--- src/rtl/ce_sched_pkg.sv ---
// Shared definitions for the clock-enable scheduler: channel modes, channel state
// encoding and the default period width.
package ce_sched_pkg;

  localparam int PW_DEFAULT = 17;

  localparam logic MODE_PERIODIC = 1'b0;
  localparam logic MODE_ONESHOT  = 1'b1;

  typedef enum logic {
    ST_IDLE = 1'b0,
    ST_RUN  = 1'b1
  } chan_state_t;

endpackage

--- src/rtl/ce_sched_chan.sv ---
// One scheduler channel: holds period and mode, counts base ticks down while running,
// and emits a registered 1-CLK pulse on expiry (plus a sticky DONE in one-shot mode).
module ce_sched_chan
  import ce_sched_pkg::*;
#(
  parameter int PW = PW_DEFAULT
) (
  input  logic          CLK,
  input  logic          RST,
  input  logic          ce_in,
  input  logic          cfg_we,
  input  logic [PW-1:0] cfg_period,
  input  logic          cfg_mode,
  input  logic          cfg_en,
  input  logic          done_ack,
  output logic          ce_out,
  output logic          busy,
  output logic          done
);

  chan_state_t   state_q, state_d;
  logic [PW-1:0] period_q, period_d;
  logic [PW-1:0] cnt_q, cnt_d;
  logic          mode_q, mode_d;
  logic          ce_q, ce_d;
  logic          done_q, done_d;

  always_ff @(posedge CLK or posedge RST) begin
    if (RST) begin
      state_q  <= ST_IDLE;
      period_q <= '0;
      cnt_q    <= '0;
      mode_q   <= MODE_PERIODIC;
      ce_q     <= 1'b0;
      done_q   <= 1'b0;
    end else begin
      state_q  <= state_d;
      period_q <= period_d;
      cnt_q    <= cnt_d;
      mode_q   <= mode_d;
      ce_q     <= ce_d;
      done_q   <= done_d;
    end
  end

  // A config write overrides any tick in the same cycle; an expiry's DONE set
  // is applied after the acknowledge so the set wins a same-cycle collision.
  always_comb begin
    state_d  = state_q;
    period_d = period_q;
    cnt_d    = cnt_q;
    mode_d   = mode_q;
    ce_d     = 1'b0;
    done_d   = done_q;

    if (done_ack) done_d = 1'b0;

    if (cfg_we) begin
      period_d = cfg_period;
      mode_d   = cfg_mode;
      cnt_d    = cfg_period;
      done_d   = 1'b0;
      state_d  = (cfg_en && (cfg_period != '0)) ? ST_RUN : ST_IDLE;
    end else if ((state_q == ST_RUN) && ce_in) begin
      if (cnt_q > PW'(1)) begin
        cnt_d = cnt_q - PW'(1);
      end else begin
        ce_d = 1'b1;
        if (mode_q == MODE_ONESHOT) begin
          state_d = ST_IDLE;
          done_d  = 1'b1;
        end else begin
          cnt_d = period_q;
        end
      end
    end
  end

  assign ce_out = ce_q;
  assign busy   = (state_q == ST_RUN);
  assign done   = done_q;

endmodule

--- src/rtl/ce_scheduler.sv ---
// Multi-channel clock-enable scheduler: fans one base tick out to NCH independently
// configured channels, each periodic or one-shot.
module ce_scheduler
  import ce_sched_pkg::*;
#(
  parameter int NCH = 4,
  parameter int PW  = PW_DEFAULT,
  parameter int SW  = 2
) (
  input  logic           CLK,
  input  logic           RST,
  input  logic           CE_IN,
  input  logic           CFG_WE,
  input  logic [SW-1:0]  CFG_SEL,
  input  logic [PW-1:0]  CFG_PERIOD,
  input  logic           CFG_MODE,
  input  logic           CFG_EN,
  input  logic [NCH-1:0] DONE_ACK,
  output logic [NCH-1:0] CE_OUT,
  output logic [NCH-1:0] BUSY,
  output logic [NCH-1:0] DONE
);

  // Selectors at or beyond NCH match no channel, so such writes are dropped.
  for (genvar gi = 0; gi < NCH; gi++) begin : g_chan
    logic we_ch;

    assign we_ch = CFG_WE && (int'(CFG_SEL) == gi);

    ce_sched_chan #(
      .PW(PW)
    ) u_chan (
      .CLK       (CLK),
      .RST       (RST),
      .ce_in     (CE_IN),
      .cfg_we    (we_ch),
      .cfg_period(CFG_PERIOD),
      .cfg_mode  (CFG_MODE),
      .cfg_en    (CFG_EN),
      .done_ack  (DONE_ACK[gi]),
      .ce_out    (CE_OUT[gi]),
      .busy      (BUSY[gi]),
      .done      (DONE[gi])
    );
  end

endmodule

--- config.mk ---
export PLATFORM = asap7
export DESIGN_NAME = ce_scheduler
export DESIGN_NICKNAME = d
export VERILOG_FILES = /design/src/rtl/ce_sched_pkg.sv /design/src/rtl/ce_sched_chan.sv /design/src/rtl/ce_scheduler.sv
export SDC_FILE = /design/constraint.sdc
export NUM_CORES = 1
export LEC_CHECK = 0
export ABC_AREA = 1
export BUFFER_PORTS_ARGS = -buffer_cell BUFx3_ASAP7_75t_R
export CELL_PAD_IN_SITES_DETAIL_PLACEMENT = 0
export CELL_PAD_IN_SITES_GLOBAL_PLACEMENT = 1
export CORE_AREA = 1 1 26.4 26.6
export CORNER = BC
export DETAILED_ROUTE_END_ITERATION = 10
export DIE_AREA = 0 0 27.4 27.6
export GPL_TIMING_DRIVEN = 0
export PLACE_DENSITY_LB_ADDON = 0.12
export SETUP_SLACK_MARGIN = 2.0
export SKIP_LAST_GASP = 1
export SYNTH_ARGS = -nofsm -noshare
export SYNTH_HDL_FRONTEND = slang
export SYNTH_HIERARCHICAL = 1
export SYNTH_MINIMUM_KEEP_SIZE = 0
export SYNTH_SLANG_ARGS = --single-unit
export TNS_END_PERCENT = 20
--- constraint.sdc ---
# times in ps, capacitances in fF
create_clock -name CLK -period 190 [get_ports CLK]
set_input_delay 38 -clock CLK [delete_from_list [all_inputs] [get_ports CLK]]
set_output_delay 38 -clock CLK [all_outputs]
set_load 1 [all_outputs]
After elaboration in Yosys (flattened, before gate mapping)
Index checks and enable logic that the tools add are counted.

cells by class
  $add $sub $neg = 4
  magnitude comparators = 4
  equal/unequal tests = 11
  muxes and demuxes = 65
  reductions and logical operators = 27

operator list
  kind                     count
  $mux W17                 16
  $gt A17 B1 Y1 const B    4
  $sub A17 B1 Y17 const B  4
  $mux W1                  49
  $reduce_bool A17 Y1      1
  $reduce_bool A2 Y1       8
  $ne A3 B2 Y1 const B     4
  $reduce_and A3 Y1        4
  $logic_and A1 B1 Y1      9
  $ne A2 B1 Y1 const B     4
  $reduce_and A2 Y1        4
  $eq A2 B2 Y1 const B     2
  $eq A2 B1 Y1 const B     1
  $logic_not A2 Y1         1

storage, ports and cells
  register bits after elaboration = 152
  bits of input ports = 29
  word-level logic and storage cells = 135

Longest topological paths before layout
Gate-level depths: netlist of the first run.

  word-level depth = 5
  gate-level depth with buffers = 11
  mapped depth without buffers = 8

Cells and area by module
The synthesis of the first run kept the hierarchy.

modules (own cells, without submodules)
  module         instances  cells each  area an instance (um^2)  seq. area each (um^2)
  ce_sched_chan  4          296         39.628                   14.405
  ce_scheduler   1          8           0.685                    0.000

Worst setup path before layout of the first run
Ideal clock, no wire load.

  path kind = register to register
  start point = register g_chan[1].u_chan.cnt_q[7]
  end point = register g_chan[1].u_chan.cnt_q[15]
  library setup time = 15.1 ps
  arrival = 188.3 ps
  required time = 174.9 ps
  setup slack = -13.4 ps
  cell stages (with the launch flop) = 9
  buffers on the path = 1
  cell sequence = DFFASRHQNx1 NAND2x2 NOR2x2 NAND2x1 NOR2x2 BUFx3 AOI21x1 OAI21x1 AOI21x1

on the way
  cells in the longest elaborated chain, start to end = 4

ends and longest elaborated chain
  what                                              line                                      source
  from (decl)                                       ce_sched_chan.sv:23                       logic [PW-1:0] cnt_q, cnt_d;
  from (signal assigned)                            ce_sched_chan.sv:39                       cnt_q <= cnt_d;
  $sub A17 B1 Y17 or $gt A17 B1 Y1 (tied branches)  ce_sched_chan.sv:66, ce_sched_chan.sv:65
  $mux W17                                          ce_sched_chan.sv:65                       if (cnt_q > PW'(1)) begin
  $mux W17                                          ce_sched_chan.sv:64                       end else if ((state_q == ST_RUN) && ce_in) begin
  $mux W17                                          ce_sched_chan.sv:58                       if (cfg_we) begin

Several ways; a longest one is shown, not always the timed one. The select of a mux whose other input is x is not followed.
A chain may end at the register's enable or synchronous reset.

Worst setup path in the final report of the first run
  start point = register g_chan[0].u_chan.cnt_q[1]
  end point = register g_chan[0].u_chan.cnt_q[12]

on the way
  cells in the longest elaborated chain, start to end = 4

ends and longest elaborated chain
  what                                              line
  from (decl)                                       ce_sched_chan.sv:23
  from (signal assigned)                            ce_sched_chan.sv:39
  $sub A17 B1 Y17 or $gt A17 B1 Y1 (tied branches)  ce_sched_chan.sv:66, ce_sched_chan.sv:65
  $mux W17                                          ce_sched_chan.sv:65
  $mux W17                                          ce_sched_chan.sv:64
  $mux W17                                          ce_sched_chan.sv:58

Several ways; a longest one is shown, not always the timed one. The select of a mux whose other input is x is not followed.

==> flow_summary.json, run 1 <==
{
  "drc": 0,
  "cp-end-kind": "register",
  "reg2reg_from": "g_chan[0].u_chan/cnt_q[1]",
  "min_path_type": "primary input to register",
  "fmax_ghz": 4.91,
  "cap_viol_max_count": 0,
  "fin_crit_ps": 204,
  "netlist_instances": 1192,
  "setup_ws_ps": -13.7,
  "worstMarginPinSlew_ps": 272,
  "die_w_um": 27.4,
  "clock_sinks": 152,
  "synth_area_leaders": "DFFASRHQNx1, OAI21x1, NAND2x1, AOI21x1, NOR2x1",
  "num_vias": 11100,
  "min_from": "CFG_MODE",
  "grt_pass1_vias": 10300,
  "status": "finished, violations left",
  "nNetsFinal": 1570,
  "cpLargestDelayFamily": "simple AND/OR/NAND/NOR gates",
  "fin_crit_sh_pct": 107,
  "die_h_um": 27.6,
  "ant_nets": 0,
  "grt_start_max_net_pins": 39,
  "clk_pin_slew_ps": 12,
  "power_density_nw_per_um2": 35900,
  "worst-path-buf-inv": 1,
  "crit_type": "register to register",
  "rsz0062_at_grt": "yes",
  "pin_count": 41,
  "p_comb_share_pct": 51.2,
  "violations": "negative setup slack",
  "critical_path.max_stage_delay_ps": 53,
  "relSlewSlack_pct": 15.2,
  "highest_layer": "M5",
  "htree_levels": 4,
  "start_util_pct": 24.8,
  "stdcell_area_sq_um": 200,
  "grt_first_pass_wirelength_um": 6380,
  "setup_viol": 68,
  "io_buffer_count": 40,
  "synth-seq-cells": 152,
  "die-area_sq_um": 756,
  "crit_path_start": "g_chan[0].u_chan/cnt_q[1]",
  "first_iter_violations": 165,
  "power_frac_clock_pct": 23.1,
  "cts_tree": "done",
  "p_leak_nw": 115,
  "ir_drop_uv": 8210,
  "crit_required_ps": 236,
  "grt_overflow": 0,
  "hold_violations": 0,
  "fp.coreArea_sq_um": 643,
  "dpl_cell_area_sq_um": 178,
  "startpoint_type": "register",
  "worstSkewPairLatency_ps": 63,
  "wire_per_inst_um": 2.42,
  "synth_warnings": 36,
  "tns_ps": -496,
  "skew_ps": 5.47,
  "slowest_stage": "DFFASRHQNx1",
  "diodes": 0,
  "p_int_mw": 4.24,
  "total_power_mw": 7.16,
  "synthDistinctLibCells": 27,
  "grtUsageTotal_pct": 7.07,
  "arrival_ps": 249,
  "power_frac_seq_pct": 25.6,
  "cts-root-buf": "BUFx8",
  "syn_avg_cell_area_sq_um": 0.134,
  "m4WireLength_um": 135,
  "vias_per_cell": 6.18,
  "synth_top_cell_by_area": "DFFASRHQNx1",
  "final_core_util_pct": 31.1,
  "crit_chain": "BUFx6f, NAND2x2, NOR2x2, NAND2x2, NOR2x1, XOR2x2, OAI21x1, AOI21x1",
  "cts_buffers": 17,
  "clockBufferDepth": 2,
  "drive_above_1_share_pct": 31.5,
  "num_rows": 94,
  "worstPathMaxFanout": 5,
  "syn_area_sq_um": 159,
  "synth_top_area_share_pct": 36.2,
  "drt_wl_total_um": 4340,
  "area_growth_pct": 25.4,
  "p_sw_share_pct": 40.8,
  "p_switching_mw": 2.92,
  "dr.pass1.iters": 4,
  "ys_seq_area_share_pct": 36.2,
  "routabilityCongestion": 0.539,
  "drv_slew": 0,
  "hpwl_um": 2960,
  "wl_m2_um": 1990,
  "dr_wl_m3_um": 2140,
  "crit_top_cell": "NAND2x2"
}
==> final timing paths <==
check / slack (ps) / depth (start not counted) / end
min in group asynchronous: 46 / 2 / g_chan[3].u_chan/period_q[5]
max reg2reg: -14 / 8 / g_chan[0].u_chan/cnt_q[12]
min reg2reg: 41 / 1 / g_chan[2].u_chan/period_q[1]
max in group asynchronous: 95 / 2 / g_chan[0].u_chan/cnt_q[4]
max: -14 / 8 / g_chan[0].u_chan/cnt_q[12]
min: 5 / 3 / g_chan[0].u_chan/mode_q
==> worst register-to-register path: cells and delay by family (launching register included) <==
| kind | cells | stage delay [ps] |
|---|---|---|
| AND/OR/NAND/NOR | 4 | 71 |
| flip-flops | 1 | 53 |
| XOR/XNOR | 1 | 26 |
| buffers and inverters | 1 | 20 |
| AO/OA/AOI/OAI | 2 | 17 |
==> area by class of cell <==
cell class,instances,area [sq um]
plain buffers,43,5.22
clock buffers,25,6.94
clock inverters,7,0.627
fillers,3214,443
inverters,166,7.35
multi-input cells,826,91.1
flip-flops and latches,152,57.6
well taps,236,6.88
tie cells,152,6.65
repair buffers,183,17.2
==> registers in the layout, indices dropped and copies added, names as in the netlist <==
| name | flops |
|---|---|
| g_chan.u_chan/busy | 4 |
| g_chan.u_chan/ce_out | 4 |
| g_chan.u_chan/cnt_q | 68 |
| g_chan.u_chan/done | 4 |
| g_chan.u_chan/mode_q | 4 |
| g_chan.u_chan/period_q | 68 |
==> kinds of logic (layout without fill, tap and decap cells) <==
kind of cell | Yosys count | after routing | share of synthesized area [%]
AO/OA/AOI/OAI | 304 | 304 | 21.2
XOR/XNOR | 40 | 40 | 4.03
buffers and inverters | 210 | 424 | 7.68
flip-flops | 152 | 152 | 36.2
other | 4 | 152 | 0.110
AND/OR/NAND/NOR | 482 | 482 | 30.8
==> timing repair <==
item,in CTS,in global routing
endpoints found under the setup margin,71,72
endpoints found under the hold margin,12,0
pin swaps,43,28
gates resized for setup,26,9
gates cloned,5,3
hold buffers,9,0
setup buffers,82,44
==> layout by cell type, fill, tap and decap left out, drive strengths merged <==
cell,n
BUF,251
NAND2,198
INV,173
DFFASRHQN,152
TIEHI,152
NOR2,148
OAI21,132
AOI21,100
AND2,68
AO21,56
XOR2,36
NAND3,28
OR4,16
OA21,12
NOR3,8
OR2,8
AND4,4
OAI22,4
OR5,4
XNOR2,4
==> synth_stat cells, drive strengths merged <==
master	instances
AND2	68
OR4	16
NOR2	148
AOI21	100
NAND2	198
AO21	56
NOR3	8
OR5	4
OAI21	132
OAI22	4
AND4	4
XOR2	36
OR2	8
NAND3	28
INV	166
DFFASRHQN	152
XNOR2	4
BUF	44
OA21	12
TIEHI	4
==> routing by layer <==
layer,vias to the layer above,track usage [%]
M2,6463,17.3
M3,238,14.1
M1,4315,-
M6,0,0
M4,52,1.42
M7,-,0
M5,0,1.59
==> through the flow <==
stage	worst slack (ps)	instances	hold slack, ps
after floorplan	-10.5	1340	38.9
after detailed placement	-34.8	1616	39.9
after global routing	-22.0	1790	1.77
after CTS	-21.0	1744	1.48
after global placement	-35.9	1616	40.2
final	-13.7	1790	5.24
==> power by group through the flow <==
| stage | clock [mW] | combinational (mW) | sequential, mW |
|---|---|---|---|
| finish | 1.66 | 3.67 | 1.84 |
| global route | 1.74 | 3.85 | 1.86 |
| CTS | 1.69 | 3.53 | 1.86 |
| detailed placement | 0 | 3.01 | 1.98 |
| global placement | 0 | 3.00 | 1.98 |
| floorplan | 0 | 2.74 | 1.92 |
Power figures use the tool's default switching activity.
==> inputs of run 2 (changes only) <==
- PLACE_DENSITY: unset -> 0.55
- PLACE_DENSITY_LB_ADDON: 0.12 -> unset
- clock period: 190 -> 254 ps (I/O delays scaled with it)
==> flow_summary.json, run 2 (synthesis results as in run 1) <==
{
  "status": "complete, no violations",
  "ant_nets": 0,
  "grt_start_max_net_pins": 39,
  "start_util_pct": 24.8,
  "pin_count": 41,
  "die_h_um": 27.6,
  "stdcell_count": 1650,
  "skew_ps": 7.68,
  "p_int_mw": 2.92,
  "whs_path_depth": 3,
  "crit_chain": "NAND2x1, NOR2x1, NAND2x2, NOR3x1, OAI21x1, BUFx3, NOR2x1, AOI21x1",
  "clock_sinks": 152,
  "cts-root-buf": "BUFx8",
  "p_sw_share_pct": 40.6,
  "worstSkewPairLatency_ps": 64,
  "drt_wl_total_um": 3880,
  "drv_slew": 0,
  "cts_tree": "done",
  "startpoint_type": "register",
  "final_common_cell": "INVx1",
  "arrival_ps": 279,
  "vias_per_cell": 6.42,
  "critical_path.max_stage_delay_ps": 57,
  "area_growth_pct": 15.6,
  "die_w_um": 27.4,
  "worstMarginPinSlew_ps": 264,
  "cts_resized": 0,
  "final_cell_mix": "INVx1, DFFASRHQNx1, TIEHIx1, NAND2x1",
  "fp.coreArea_sq_um": 643,
  "clk_pin_slew_ps": 11,
  "cap_viol_max_count": 0,
  "p_comb_share_pct": 44.3,
  "hold_violations": 0,
  "reg_top3": "g_chan.u_chan/cnt_q x68, g_chan.u_chan/period_q x68",
  "wire_per_inst_um": 2.35,
  "post-cts-setup-buffer-count": 0,
  "grtUsageTotal_pct": 6.42,
  "r2r_cells": 8,
  "rsz0062_at_grt": "no",
  "slowest_stage": "DFFASRHQNx1",
  "grt_first_pass_wirelength_um": 5850,
  "routabilityCongestion": 0.561,
  "cpLargestDelayFamily": "simple AND/OR/NAND/NOR gates",
  "grt_overflow": 0,
  "htree_levels": 4,
  "relSlewSlack_pct": 17.4,
  "num_rows": 94,
  "grt_pass1_vias": 9715,
  "ir_drop_uv": 7490,
  "fmax_ghz": 4.25,
  "diodes": 0,
  "worstPathMaxFanout": 10,
  "hpwl_um": 2770,
  "fin_crit_sh_pct": 92.6,
  "io_buffer_count": 40,
  "nNetsFinal": 1430,
  "p_leak_nw": 98.5,
  "fin_crit_ps": 235,
  "cp_num_cells": 8,
  "setup_viol": 0,
  "dr.pass1.iters": 4,
  "place_inst": 1616,
  "power_frac_seq_pct": 29.7,
  "drc": 0,
  "drive_above_1_share_pct": 22.3,
  "min_path_type": "primary input to register",
  "power_density_nw_per_um2": 26700,
  "num_vias": 10600,
  "crit_required_ps": 298,
  "cp-end-kind": "register",
  "crit_type": "register to register",
  "worst-path-buf-inv": 1,
  "clockBufferDepth": 2,
  "first_iter_violations": 127,
  "crit_top_cell": "NOR2x1",
  "p_switching_mw": 2.00,
  "cts_buffers": 17,
  "tns_ps": 0,
  "power_frac_clock_pct": 26.1,
  "die-area_sq_um": 756
}
run 2: cell types whose count changed in the layout (fill, tap and decap cells not counted):
cell	change
BUFx12	+2
BUFx12f	-4
BUFx2	-7
BUFx3	-108
BUFx6f	-19
BUFx8	+1
INVx2	+1
INVx3	-3
INVx5	-3
NAND2x1	+19
NAND2x2	-19
NOR2x1	+14
NOR2x2	-14
run 2: per-stage QoR:
stage / setup slack (ps) / hold slack [ps] / total power [mW] / area, sq um / util (%)
floorplan: 50.6 / 38.9 / 3.43 / 166 / -
global placement: 26.6 / 40.1 / 3.66 / 176 / 27.4
detailed placement: 26.7 / 40.0 / 3.66 / 176 / 27.4
CTS: 22.2 / 3.62 / 4.96 / 184 / 28.6
global route: 10.6 / 3.51 / 5.11 / 184 / 28.6
finish: 18.9 / 7.47 / 4.92 / 184 / 28.6
run 2: final timing paths:
kind,startpoint,end,slack (ps)
min in group asynchronous,RST,g_chan[1].u_chan/busy,51
worst max register to register,g_chan[2].u_chan/cnt_q[11],g_chan[2].u_chan/cnt_q[15],19
worst min register to register,g_chan[3].u_chan/period_q[1],g_chan[3].u_chan/period_q[1],40
worst min-delay path,DONE_ACK[3],g_chan[3].u_chan/done,7
worst max-delay path,g_chan[2].u_chan/cnt_q[11],g_chan[2].u_chan/cnt_q[15],19
max in group asynchronous,RST,g_chan[1].u_chan/cnt_q[14],146
run 2: area by class of cell:
cell class | count | area [sq um]
tap | 236 | 6.88
multi-input combinational | 826 | 89.2
sequential | 152 | 57.6
fill | 3066 | 459
clock buffer | 30 | 7.73
clock inverter | 2 | 0.175
inverter | 166 | 7.33
tie | 152 | 6.65
buffer | 44 | 4.90
timing repair buffer | 42 | 3.65
run 2: layer usage:
| layer | vias up | global-route usage, % | wire (um) |
|---|---|---|---|
| M1 | 4035 | - | - |
| M5 | 0 | 1.64 | 86 |
| M4 | 52 | 1.65 | 184 |
| M6 | 0 | 0 | 0 |
| M2 | 6202 | 15.9 | 1790 |
| M7 | - | 0 | 0 |
| M3 | 310 | 12.2 | 1820 |
run 2: worst min-delay path: cells and delay by family:
kind,cells,cell delay (ps)
compound gates,1,16
buf+inv,1,9
simple gates,1,5
run 2: power by group through the flow:
stage	Clock (mW)	Sequential, mW	Combinational, mW
global placement	0	1.48	2.18
CTS	1.30	1.46	2.19
detailed placement	0	1.48	2.19
global route	1.34	1.48	2.30
floorplan	0	1.43	2.00
finish	1.28	1.46	2.18
run 2: timing repair:
item,in CTS,in global routing
hold buffers,2,0
endpoints found under the hold margin,3,0
endpoints found under the setup margin,0,0
==> inputs of run 3 (changes only) <==
- PLACE_DENSITY: 0.55 -> unset
- PLACE_DENSITY_LB_ADDON: unset -> 0.1
- SETUP_SLACK_MARGIN: 2.0 -> 30.0
==> flow_summary.json, run 3 (synthesis results as in run 1) <==
{
  "status": "complete, no violations",
  "drc": 0,
  "stdcell_area_sq_um": 187,
  "first_iter_violations": 145,
  "cts_buffers": 17,
  "fin_crit_sh_pct": 86.8,
  "p_switching_mw": 2.05,
  "diodes": 0,
  "num_rows": 94,
  "grt_pass1_vias": 9775,
  "pin_count": 41,
  "dpl_cell_area_sq_um": 176,
  "final_common_cell": "INVx1",
  "io_buffer_count": 40,
  "dr.pass1.iters": 4,
  "p_int_mw": 2.92,
  "tns_ps": 0,
  "clk_pin_slew_ps": 11,
  "crit_required_ps": 299,
  "ir_drop_uv": 7260,
  "worstPathMaxFanout": 10,
  "drive_above_1_share_pct": 24.9,
  "cts_tree": "done",
  "ant_nets": 0,
  "nFillCells": 3112,
  "grt_first_pass_wirelength_um": 6270,
  "power_density_nw_per_um2": 26500,
  "start_util_pct": 24.8,
  "crit_type": "register to register",
  "dr_wl_m3_um": 2030,
  "p_comb_share_pct": 48.1,
  "vias_per_cell": 6.40,
  "die_w_um": 27.4,
  "fp.coreArea_sq_um": 643,
  "worstMarginPinSlew_ps": 265,
  "grt_overflow": 0,
  "drv_slew": 0,
  "stdcell_count": 1692,
  "die-area_sq_um": 756,
  "num_vias": 10800,
  "cp-end-kind": "register",
  "hold_violations": 0,
  "hpwl_um": 3050,
  "drt_wl_total_um": 4280,
  "relSlewSlack_pct": 17.1,
  "wire_per_inst_um": 2.53,
  "hold_buffers": 0,
  "cap_viol_max_count": 0,
  "power_frac_clock_pct": 23.4,
  "hold_slack_ps": 4.94,
  "rsz0062_at_grt": "yes",
  "final_core_util_pct": 29.2,
  "die_h_um": 27.6,
  "startpoint_type": "register",
  "fin_crit_ps": 220,
  "grt_start_max_net_pins": 39,
  "min_path_type": "primary input to register",
  "fmax_ghz": 4.54,
  "final_cell_mix": "INVx1, DFFASRHQNx1, TIEHIx1, NAND2x1, OAI21x1",
  "setup_viol": 0,
  "power_frac_seq_pct": 28.5,
  "htree_levels": 4,
  "clockBufferDepth": 2,
  "grtUsageTotal_pct": 7.01,
  "clock_sinks": 152,
  "wl_m2_um": 2000,
  "area_growth_pct": 17.7,
  "place_inst": 1616,
  "reg_top3": "g_chan.u_chan/cnt_q x68, g_chan.u_chan/period_q x68",
  "skew_ps": 8.68,
  "nNetsFinal": 1475,
  "routabilityCongestion": 0.535,
  "m4WireLength_um": 152,
  "cts-root-buf": "BUFx8",
  "arrival_ps": 265,
  "p_sw_share_pct": 41.3,
  "p_leak_nw": 101,
  "worstSkewPairLatency_ps": 65
}
run 3: cell types whose count changed in the layout (fill, tap and decap cells not counted), sizes merged:
cell / previous run / this run
INV: 168 / 172
BUF: 116 / 154
run 3: path summary, 6_finish.rpt:
kind / start / endpoint / slack, ps / cells past startpoint
worst max-delay path: g_chan[1].u_chan/cnt_q[6] / g_chan[1].u_chan/cnt_q[16] / 34 / 9
worst min-delay path: DONE_ACK[2] / g_chan[2].u_chan/done / 5 / 3
worst max register to register: g_chan[1].u_chan/cnt_q[6] / g_chan[1].u_chan/cnt_q[16] / 34 / 9
worst min register to register: g_chan[2].u_chan/period_q[2] / g_chan[2].u_chan/period_q[2] / 40 / 1
max in group asynchronous: RST / g_chan[1].u_chan/cnt_q[2] / 145 / 2
min in group asynchronous: RST / g_chan[2].u_chan/done / 55 / 2
run 3: area by class of cell:
class                   instances  area (sq um)  share of cell area (%)
inverters                     166          7.33                    3.91
tie cells                     152          6.65                    3.55
plain buffers                  44          5.04                    2.69
well taps                     236          6.88                    3.67
flip-flops and latches        152          57.6                    30.7
multi-input cells             826          89.4                    47.7
clock inverters                 6         0.467                   0.249
repair buffers                 87          7.61                    4.06
clock buffers                  23          6.43                    3.43
run 3: stage by stage:
step | setup WS, ps | total power [mW]
after floorplan | 50.6 | 3.43
after global placement | 21.4 | 3.68
after detailed placement | 23.8 | 3.68
after CTS | 25.6 | 4.91
after global routing | 22.9 | 5.18
final | 33.6 | 4.97
run 3: power groups by stage:
stage	clock [mW]	combinational (mW)	sequential [mW]
floorplan	0	2.00	1.43
global placement	0	2.20	1.48
detailed placement	0	2.20	1.48
CTS	1.18	2.28	1.44
global route	1.22	2.52	1.44
finish	1.16	2.39	1.42
run 3: timing repair:
item / CTS / global route
pin swaps: 3 / 9
setup endpoints to repair: 56 / 48
setup buffers: 13 / 34
gates cloned: 0 / 0
resized for setup: 3 / 6
run 3: worst max-delay path, stage by stage (launching register included):
cell and delay (ps):
DFFASRHQNx1 49, NAND2x1 22, NOR2x2 15, NAND2x2 16, NOR2x2 19, NAND2x2 15
AOI21x1 10, BUFx6f 19, BUFx12f 20, OAI21x1 10
run 3: per-layer routing:
metal / share of wire, % / GRT usage [%]
M2: 47 / 17.5
M3: 47 / 13.4
M4: 3.6 / 1.38
M5: 2.1 / 1.85
M6: 0 / 0.0324
M7: 0.16 / 0.0960
